--- config.mk ---
export PLATFORM = ihp-sg13g2
export DESIGN_NAME = pipe_skid_reg
export DESIGN_NICKNAME = d
export VERILOG_FILES = /design/src/rtl/pipe_skid_reg_pkg.sv /design/src/rtl/pipe_skid_reg.sv
export SDC_FILE = /design/constraint.sdc
export NUM_CORES = 1
export LEC_CHECK = 0
export BUFFER_PORTS_ARGS = -buffer_cell sg13g2_buf_2
export CAP_MARGIN = 10
export CORE_MARGIN = 20
export CORE_UTILIZATION = 57
export DETAILED_ROUTE_END_ITERATION = 10
export PLACE_DENSITY = 0.91
export SYNTH_ARGS = -nofsm -noshare
export SYNTH_HDL_FRONTEND = slang
export SYNTH_SLANG_ARGS = --single-unit
--- constraint.sdc ---
create_clock -name clk -period 2.2 [get_ports clk]
set_clock_uncertainty 0.1 [all_clocks]
set_input_delay 0.33 -clock clk [delete_from_list [all_inputs] [get_ports clk]]
set_output_delay 0.33 -clock clk [all_outputs]
set_load 0.02 [all_outputs]
--- src/rtl/pipe_skid_reg_pkg.sv ---
// pipe_skid_reg_pkg: shared word size, bubble word and stage-register state encoding
package pipe_skid_reg_pkg;
  localparam int WORD_SIZE = 32;
  localparam logic [31:0] NOP_WORD = 32'h0000_0000;
  typedef enum logic [1:0] {
    PSR_EMPTY = 2'b00,
    PSR_FULL1 = 2'b01,
    PSR_FULL2 = 2'b11
  } psr_state_e;
endpackage

--- src/rtl/pipe_skid_reg.sv ---
// pipe_skid_reg: valid/ready pipeline stage register with two-entry skid buffer and flush-to-bubble
module pipe_skid_reg
  import pipe_skid_reg_pkg::*;
#(
  parameter int WIDTH = WORD_SIZE,
  parameter logic [WIDTH-1:0] RESET_VAL = '0,
  parameter logic [WIDTH-1:0] BUBBLE_VAL = WIDTH'(NOP_WORD)
) (
  input  logic             clk,
  input  logic             rst,
  input  logic             flush,
  input  logic             in_valid,
  output logic             in_ready,
  input  logic [WIDTH-1:0] in_data,
  output logic             out_valid,
  input  logic             out_ready,
  output logic [WIDTH-1:0] out_data
);
  psr_state_e r_state, w_next;
  logic [WIDTH-1:0] r_main, r_skid;
  logic w_in_fire, w_out_fire;
  assign in_ready = ~r_state[1] & rst;
  assign out_valid = r_state[0];
  assign out_data = r_main;
  assign w_in_fire = in_valid & in_ready;
  assign w_out_fire = out_valid & out_ready;
  always_comb begin
    w_next = r_state;
    w_next = r_state == PSR_EMPTY ? (w_in_fire ? PSR_FULL1 : PSR_EMPTY)
           : r_state == PSR_FULL1 ? (w_in_fire && !w_out_fire ? PSR_FULL2
                                   : !w_in_fire && w_out_fire ? PSR_EMPTY : PSR_FULL1)
           : (w_out_fire ? PSR_FULL1 : PSR_FULL2);
  end
  always_ff @(posedge clk) begin
    if (!rst) begin
      r_state <= PSR_EMPTY;
      r_main <= RESET_VAL;
    end else if (flush) begin
      r_state <= PSR_EMPTY;
      r_main <= BUBBLE_VAL;
    end else begin
      r_state <= w_next;
      if (w_in_fire && (!r_state[0] || w_out_fire)) r_main <= in_data;
      else if (r_state[1] && w_out_fire) r_main <= r_skid;
    end
  end
  always_ff @(posedge clk) begin
    if (w_in_fire && r_state[0] && !w_out_fire) r_skid <= in_data;
  end
endmodule

==> out/qor.yml, run 1 <==
synthesis.area_um2: 5294
drc_errors: 0
setup_viol: 0
nNetsFinal: 457
grt_overflow: 0
synthTopCellsByCount: "66 x a21oi_1, 66 x dfrbpq_1, 32 x mux2_1, 32 x nand2_1, 32 x o21ai_1"
totalWireLength_mm: 10.77
hold_viol: 0
dpl.cell_count: 401
worst_pin_slew_ps: 274.2
drtIter0Drc: 155
whs_endpoint: "r_state[0]$_SDFF_PP0_"
grt_pass1_vias: 2444
first_pass_iters: 4
status: "complete, but fails checks"
clk_latency_ps: 330
final_cells: 432
final_util_pct: 78.33
pwr-share-clk_pct: 30.6
fillCellCount: 342
internal_power_w: 0.002470
hold_depth: 3
antenna_found_initial: 0
fmax_mhz: 693.6
cts_resized: 0
final.period_utilization_pct: 65.54
h-tree-depth: 4
numCtsBuffers: 17
core_um2: 8709
grt_max_degree: 17
path_clk_slew_ps: 30
cp.required_ps: 2310
rsz0062_at_grt: "false"
cts-root-buf: "buf_4"
switching_share_pct: 16.41
r2r_end: "out_data[22]$_SDFFE_PP0P_"
critPathMaxStageDelay_ps: 250
io_pins: 71
reg2reg_depth: 6
grt_pass1_wl_mm: 16.38
cts_tree: "done"
grt.total_usage_pct: 8.406
dieArea_um2: 18600
p_sw_w: 0.0004849
seqPwrFrac_pct: 62.7
die_w_um: 136.4
drv_slew: 0
wl_per_cell_um: 24.94
cts_hold_buf: 0
critical_path_class: "flip-flop to flip-flop"
avgViaCountPerCell: 5.475
taps: 0
maxCapViolCount: 0
cts_setup_buffers: 0
synthTopCellsByArea: "dfrbpq_1 61%, a21oi_1 11%, mux2_1 11%, o21ai_1 5.5%, nand2_1 4.4%"
start_kind: "flip-flop"
power_w: 0.002955
cts_buffer_depth: 2
detail-route-antenna-nets: 0
layout-drive-gt1-share_pct: 20.83
dp_hpwl_mm: 8.512
die_y_um: 136.4
violations: "max-fanout violations"
total_leakage_power_nw: 166.0
initial_utilization_pct: 60.79
cts.sinks: 66
synth_top_cell_area_share_pct: 61.07
peakVddDrop_uv: 2987
arrival_ps: 1550
area_growth_pct: 28.86
placementRows: 24
port_buffers: 70
yosysSeqAreaShare_pct: 61.07
gp_congestion: 0.5254
antenna_cells: 0
r2r_slack_ps: 760
worstSetupEndpointType: "flip-flop"
path_cells: "nand3b_1, nand2b_1, buf_1, buf_1, o21ai_1, a21oi_1"
reg2reg_from: "r_state[1]$_SDFF_PP0_"
combPwrFrac_pct: 6.7
cp_slowest_cell: "nand2b_1"
syn-instance-count: 262
yosys_warnings: 1
fin_tns_setup_ps: 0
min_from: "rst"
ys_ff_latch: 66
worstPathMaxFanout: 8
slew_headroom_pct: 89.06
drv_fanout: 1
ys.flop_type: "dfrbpq_1"
path_common_cell: "buf_1"
min_period_ps: 1442
synth_cell_types: 19
synth_top_area_cell: "dfrbpq_1"
powerDensity_nw_per_um2: 433.2
syn_area_per_cell_um2: 20.21
route.vias.total: 2365
hp-class: "input pin to flip-flop"
-- how the worst max path moves through the flow --
stage                                     start                   endpoint  slack, ps  cells past startpoint
after floorplan                             rst        r_skid[0]$_DFFE_PP_       1040                      4
after global placement                      rst  out_data[29]$_SDFFE_PP0P_        720                      7
after detailed placement                    rst  out_data[22]$_SDFFE_PP0P_        630                      7
after CTS                 r_state[1]$_SDFF_PP0_  out_data[22]$_SDFFE_PP0P_        780                      6
after global routing      r_state[1]$_SDFF_PP0_   out_data[8]$_SDFFE_PP0P_        700                      6
final                     r_state[1]$_SDFF_PP0_  out_data[22]$_SDFFE_PP0P_        760                      6
-- critical path, delay by kind of cell (launching register included) --
family	cells	cell delay [ps]
AO/OA/AOI/OAI	2	210
flip-flops	1	220
AND/OR/NAND/NOR	2	440
buffers and inverters	2	360
-- layout by cell type, fill, tap and decap left out --
cell type  instances
o21ai_1           32
and3_1             1
dfrbpq_1          66
nor2b_2            1
a21oi_1           66
and2_1             2
nor3_1             1
nor2_2             1
mux2_1            32
buf_2             71
buf_1             23
inv_1             14
buf_8             16
nand2_1           32
nand3b_1           1
buf_4              1
tiehi             66
nor2b_1            2
nor2_1             1
nand2b_1           3
-- power by group through the flow --
stage               combinational (W)  sequential [W]  clock (W)
finish                       0.000198         0.00185   0.000905
global route                 0.000218         0.00186   0.000975
CTS                          0.000196         0.00185   0.000921
detailed placement           0.000194         0.00187          0
global placement             0.000184         0.00186          0
floorplan                    0.000117         0.00186          0
-- area by class of cell --
class | count | area [µm²] | area share, %
Clock inverter | 14 | 76.20 | 1.117
Clock buffer | 17 | 391.9 | 5.745
Multi-Input combinational cell | 175 | 1831 | 26.84
Tie cell | 66 | 479.0 | 7.021
Timing Repair Buffer | 94 | 811.0 | 11.89
Sequential cell | 66 | 3233 | 47.39
-- cells by family after synthesis --
logic type,synth area share (%)
other cells,0.1371
compound gates,16.79
simple gates,6.820
buf+inv,4.215
flops,61.07
mux,10.97
-- layer usage --
| layer | vias up | GRT usage [%] | routed length (µm) |
|---|---|---|---|
| Metal1 | 1230 | - | - |
| Metal2 | 1059 | 23.03 | 6211 |
| Metal3 | 76 | 11.69 | 4140 |
| Metal4 | 0 | 0.3606 | 421 |
| Metal5 | - | 0 | 0 |
-- through the flow --
stage / hold slack, ps / cell area, µm² / setup WS [ps]
after global placement: 171.1 / 6354 / 720.3
final: 96.03 / 6822 / 758.2
after detailed placement: 178.2 / 6354 / 625.1
after CTS: 84.50 / 6822 / 776.2
after floorplan: 168.0 / 5766 / 1043
after global routing: 70.07 / 6822 / 697.7
-- flip-flops by register name, summed over array words and instances, names as in the netlist --
register / flops
r_skid: 32
out_data: 32
r_state: 2
No activity file was read; power rests on OpenSTA's default activity.
==> run 2, diff against run 1 <==
--- a/config.mk
+++ b/config.mk
@@ -8,9 +8,9 @@
 export BUFFER_PORTS_ARGS = -buffer_cell sg13g2_buf_2
 export CAP_MARGIN = 10
 export CORE_MARGIN = 20
-export CORE_UTILIZATION = 57
+export CORE_UTILIZATION = 49
 export DETAILED_ROUTE_END_ITERATION = 10
-export PLACE_DENSITY = 0.91
+export PLACE_DENSITY = 0.83
 export SYNTH_ARGS = -nofsm -noshare
 export SYNTH_HDL_FRONTEND = slang
 export SYNTH_SLANG_ARGS = --single-unit
==> constraint.sdc (replaced) <==
create_clock -name clk -period 1.3 [get_ports clk]
set_clock_uncertainty 0.1 [all_clocks]
set_input_delay 0.195 -clock clk [delete_from_list [all_inputs] [get_ports clk]]
set_output_delay 0.195 -clock clk [all_outputs]
set_load 0.02 [all_outputs]
==> run 2 against run 1 <==
  * Wire length rose by 3.6%
  * The flow still finishes with violations (max-fanout violations)
  * Sequential cell count did not move
  * First-iteration DRC count rose by 27%
  * Critical path depth rose by 3
  * Total power rose by 72%
  * Core utilization fell by 3.3 points
  * Final area rose by 12%
  * Sequential share of layout area fell by 5.1 points
  * Critical endpoint is now out_data[5]$_SDFFE_PP0P_
  * Register-to-register slack got worse by 670 ps
  * Worst setup slack got worse by 730 ps
==> out/qor.yml, run 2 (same netlist as run 1, synthesis figures left out) <==
area_growth_pct: 44.45
first_pass_iters: 4  # unchanged
drtIter0Drc: 197  # +27%
power_w: 0.005098  # +72%
grt_pass1_wl_mm: 16.83  # +2.8%
maxCapViolCount: 0  # unchanged
layout_commonest_cell: "buf_2"
initial_utilization_pct: 51.96  # -8.8 points
hold_viol: 0  # unchanged
pre_cts_slack_ps: 67.76  # -557.4 ps
drc_errors: 0  # unchanged
fillCellCount: 419  # +23%
dieArea_um2: 20720  # +11%
grt_pass1_vias: 2579  # +5.5%
die_w_um: 143.9  # +5.6%
cp.required_ps: 1400  # -910 ps
core_um2: 10190  # +17%
grt.total_usage_pct: 7.540  # -0.87 points
hp-class: "input pin to flip-flop"
final.period_utilization_pct: 97.91
layout-drive-gt1-share_pct: 22.76  # +1.9 points
r2r_end: "out_data[5]$_SDFFE_PP0P_"
setup_viol: 0  # unchanged
placementRows: 26  # +8.3%
io_pins: 71  # unchanged
reg2reg_from: "r_state[1]$_SDFF_PP0_"
worstSetupEndpointType: "flip-flop"
r2r_slack_ps: 90  # -670 ps
drv_fanout: 1  # unchanged
numCtsBuffers: 17  # unchanged
taps: 0  # unchanged
min_period_ps: 1273
nNetsFinal: 504  # +10%
worst_pin_slew_ps: 187.5  # -86.76 ps
timing.critical_path.to: "out_data[5]$_SDFFE_PP0P_"
reg2reg_depth: 7  # +1
total_leakage_power_nw: 223.3  # +35%
critical_path_class: "input pin to flip-flop"
final_cell_mix: "79 x buf_2, 66 x a21oi_1, 66 x dfrbpq_1, 66 x tiehi, 36 x dlygate4sd3_1"
die_y_um: 143.9  # +5.6%
grt_max_degree: 17  # unchanged
fmax_mhz: 785.7
setup_ws_ps: 27.17  # -731.0 ps
slew_headroom_pct: 92.52  # +3.5 points
port_buffers: 70  # unchanged
drv_slew: 0  # unchanged
cts_buffer_depth: 2  # unchanged
grt_overflow: 0  # unchanged
worstSetupStartpoint: "in_valid"
cts-root-buf: "buf_4"
route.vias.total: 2483  # +5.0%
totalWireLength_mm: 11.16  # +3.6%
dp_hpwl_mm: 7.956  # -6.5%
h-tree-depth: 4  # unchanged
antenna_cells: 0  # unchanged
antenna_found_initial: 0  # unchanged
hold_depth: 5  # +2
cts.sinks: 66  # unchanged
avgViaCountPerCell: 5.184  # -5.3%
peakVddDrop_uv: 8401  # +180%
start_kind: "input pin"
path_clk_slew_ps: 30  # about the same
worstPathMaxFanout: 8  # unchanged
cts_tree: "done"
powerDensity_nw_per_um2: 666.5  # +54%
wl_per_cell_um: 23.29  # -6.6%
status: "complete, but fails checks"
clk_latency_ps: 330  # about the same
arrival_ps: 1370  # -180 ps
detail-route-antenna-nets: 0  # unchanged
violations: "max-fanout violations"
gp_congestion: 0.5014  # -4.6%
==> run 2: cell types whose count changed in the layout (fill, tap and decap cells not counted), sizes merged <==
cell,delta
dlygate4sd3,+36
buf,+11
==> run 2: worst min path at each step <==
stage | slack [ps] | endpoint | startpoint
6_report | 60 | out_data[0]$_SDFFE_PP0P_ | flush
3_3_place_gp | 170 | out_data[26]$_SDFFE_PP0P_ | r_skid[26]$_DFFE_PP_
4_1_cts | 50 | out_data[28]$_SDFFE_PP0P_ | flush
2_1_floorplan | 170 | out_data[0]$_SDFFE_PP0P_ | r_skid[0]$_DFFE_PP_
5_1_grt | 60 | out_data[0]$_SDFFE_PP0P_ | flush
3_5_place_dp | 180 | out_data[21]$_SDFFE_PP0P_ | r_skid[21]$_DFFE_PP_
==> run 2: power breakdown <==
group	switching [W]	total (W)	internal, W
Clock	0.000590	0.00155	0.000958
Sequential	0.0000762	0.00313	0.00305
Combinational	0.000176	0.000418	0.000242
Total	0.000842	0.00510	0.00426
==> run 2: final cells by class <==
class                      instances  area [µm²]  share of cell area [%]
timing repair buffer             141        1637                   21.40
clock buffer                      17       391.9                   5.125
multi-input combinational        175        1831                   23.94
sequential                        66        3233                   42.28
clock inverter                    14       76.20                  0.9964
tie                               66       479.0                   6.263
==> run 2: timing repair <==
action	4_1_cts	5_1_grt
setup buffers	0	7
endpoints found under the setup margin	0	18
endpoints found under the hold margin	65	0
hold buffers	36	0
resized for setup	0	1
==> run 2: worst max-delay path: stages <==
cell,delay (ps)
dlygate4sd3_1,350
buf_2,90
nand3b_1,150
buf_1,110
nor2b_2,130
buf_1,130
buf_8,90
a21oi_1,30
a21oi_1,90
==> run 2: through the flow <==
| step | util (%) | hold WS (ps) | instances | TNS, ps | area [µm²] |
|---|---|---|---|---|---|
| final | 75.05 | 60.89 | 479 | 0 | 7648 |
| after global routing | 75.05 | 56.25 | 479 | -213.1 | 7648 |
| after CTS | 74.52 | 48.22 | 472 | 0 | 7593 |
| after detailed placement | 64.16 | 179.4 | 405 | 0 | 6537 |
| after global placement | 64.16 | 174.4 | 405 | 0 | 6537 |
| after floorplan | - | 168.0 | 327 | 0 | 5766 |
==> run 2: metal layers <==
| layer | vias to the layer above | global-route usage [%] | part of all wire [%] | routed length (µm) |
|---|---|---|---|---|
| Metal1 | 1325 | - | - | - |
| Metal2 | 1095 | 20.93 | 59 | 6529 |
| Metal3 | 63 | 10.36 | 39 | 4302 |
| Metal4 | 0 | 0.1598 | 2.9 | 325 |
| Metal5 | - | 0 | 0 | 0 |
==> run 3, diff against run 2 <==
--- a/config.mk
+++ b/config.mk
@@ -7,7 +7,7 @@
 export LEC_CHECK = 0
 export BUFFER_PORTS_ARGS = -buffer_cell sg13g2_buf_2
 export CAP_MARGIN = 10
-export CORE_MARGIN = 20
+export CORE_MARGIN = 22
 export CORE_UTILIZATION = 49
 export DETAILED_ROUTE_END_ITERATION = 10
 export PLACE_DENSITY = 0.83
==> run 3 against run 2 <==
  * The flow still finishes with violations (max-fanout violations)
  * Sequential share of layout area grew 0.32 points
  * Critical path type unchanged
  * Core utilization fell by 3.3 points
  * Register-to-register slack better by 30 ps
  * Highest routed layer is now Metal5
  * Hold slack better by 66 ps
  * First-iteration DRC count down 6.1%
  * Sequential cell count did not move
  * Final area shrank 0.76%
  * Non-clock buffer count stayed put
  * Sequential power is essentially flat
==> out/qor.yml, run 3 (same netlist as run 1, synthesis figures left out) <==
peakVddDrop_uv: 5678  # -32%
fmax_mhz: 814.5  # +3.7%
worstSetupEndpointType: "flip-flop"
hp-class: "input pin to flip-flop"
layout_commonest_cell: "buf_2"
cts-root-buf: "buf_4"
maxCapViolCount: 0  # unchanged
power_w: 0.005097  # about the same
path_common_cell: "a21oi_1"
critPathMaxStageDelay_ps: 340  # about the same
drv_fanout: 1  # unchanged
powerDensity_nw_per_um2: 671.6  # +0.76%
cp_slowest_cell: "dlygate4sd3_1"
rsz0062_at_grt: "false"
design_area_um2: 7590  # -0.76%
grt_overflow: 0  # unchanged
clk_latency_ps: 330  # about the same
worstPathMaxFanout: 8  # unchanged
hold_viol: 0  # unchanged
h-tree-depth: 4  # unchanged
antenna_cells: 0  # unchanged
io_pins: 71  # unchanged
total_leakage_power_nw: 243.9  # +9.2%
final_cell_mix: "79 x buf_2, 66 x a21oi_1, 66 x dfrbpq_1, 66 x tiehi, 36 x dlygate4sd3_1"
layout-drive-gt1-share_pct: 22.13  # -0.63 points
place_area_um2: 6508  # -0.44%
wl_metal2_mm: 6.799  # +4.1%
die_y_um: 147.9  # +2.8%
final.period_utilization_pct: 94.44  # -3.5 points
avgViaCountPerCell: 5.397  # +4.1%
final_cells: 479  # unchanged
detail-route-antenna-nets: 0  # unchanged
grt_pass1_vias: 2633  # +2.1%
path_clk_slew_ps: 30  # about the same
critical_path_class: "input pin to flip-flop"
start_kind: "input pin"
first_pass_iters: 4  # unchanged
worst_pin_slew_ps: 216.6  # +29.16 ps
metal3_wirelength_mm: 4.314  # +0.28%
nNetsFinal: 504  # unchanged
path_cells: "dlygate4sd3_1, buf_2, and2_1, nand2_1, buf_1, a21oi_1, a21oi_1"
area_growth_pct: 43.35
route.vias.total: 2585  # +4.1%
gp_congestion: 0.5213  # +4.0%
arrival_ps: 1330  # -40 ps
wl_per_cell_um: 24.15  # +3.7%
dr_wl_metal4_um: 420  # +29%
slew_headroom_pct: 91.36  # -1.2 points
dieArea_um2: 21890  # +5.6%
dpl.cell_count: 411  # +1.5%
violations: "max-fanout violations"
placementRows: 27  # +3.8%
final_util_pct: 71.73  # -3.3 points
drc_errors: 0  # unchanged
dp_hpwl_mm: 8.250  # +3.7%
totalWireLength_mm: 11.57  # +3.7%
numCtsBuffers: 17  # unchanged
grt.total_usage_pct: 7.464  # -0.076 points
min_period_ps: 1228  # -45.06 ps
core_um2: 10580  # +3.8%
antenna_found_initial: 0  # unchanged
port_buffers: 70  # unchanged
taps: 0  # unchanged
grt_max_degree: 17  # unchanged
setup_viol: 0  # unchanged
cts_buffer_depth: 2  # unchanged
fin_tns_setup_ps: 0  # unchanged
cts.sinks: 66  # unchanged
die_w_um: 147.9  # +2.8%
drtIter0Drc: 185  # -6.1%
cts_tree: "done"
cp.required_ps: 1410  # about the same
drv_slew: 0  # unchanged
grt_pass1_wl_mm: 17.79  # +5.7%
status: "complete, but fails checks"
initial_utilization_pct: 50.03  # -1.9 points
-- run 3: cell types whose count changed in the layout (fill, tap and decap cells not counted) --
cell   previous run  this run
buf_4             5         6
buf_8            23        19
buf_1            15        18
-- run 3: final cells by class --
type	count	area, µm²
tie	66	479.0
sequential	66	3233
multi-input combinational	175	1831
clock inverter	14	76.20
timing repair buffer	141	1579
fill	472	2992
clock buffer	17	391.9
-- run 3: path summary, 6_finish.rpt --
path	startpoint	endpoint	slack (ps)	depth (start not counted)
max	out_ready	out_data[12]$_SDFFE_PP0P_	70	7
min	flush	out_data[7]$_SDFFE_PP0P_	130	5
max reg2reg	r_state[0]$_SDFF_PP0_	out_data[12]$_SDFFE_PP0P_	120	5
min reg2reg	r_skid[5]$_DFFE_PP_	out_data[5]$_SDFFE_PP0P_	190	2
-- run 3: per-stage QoR --
step | hold WS [ps] | setup slack (ps)
detailed placement | 178.0 | 67.49
global route | 129.0 | 23.46
CTS | 111.3 | 36.37
floorplan | 168.0 | 238.8
finish | 127.2 | 72.24
global placement | 176.0 | 110.3
-- run 3: timing repair --
| action | in CTS | in global routing |
|---|---|---|
| setup endpoints to repair | 0 | 6 |
| setup buffers | 0 | 1 |
| resized for setup | 0 | 1 |
| hold buffers | 36 | 0 |
| hold endpoints to repair | 66 | 0 |
-- run 3: report_power, final --
| group | switching (W) | internal [W] |
|---|---|---|
| clock | 0.000594 | 0.000958 |
| combinational | 0.000176 | 0.000237 |
| sequential | 0.0000772 | 0.00305 |
| total | 0.000847 | 0.00425 |
-- run 3: worst max-delay path, delay by kind of cell --
family / cells / cell delay [ps]
AOI/OAI and AO/OA: 2 / 210
and+or+nand+nor: 2 / 280
buffers and inverters: 3 / 640
-- run 3: routing by layer --
| metal | GRT usage [%] | share of wire (%) | vias up |
|---|---|---|---|
| Metal4 | 0 | 3.6 | 2 |
| Metal2 | 21.52 | 59 | 1177 |
| Metal1 | - | - | 1327 |
| Metal5 | 0 | 0.29 | - |
| Metal3 | 9.831 | 37 | 79 |
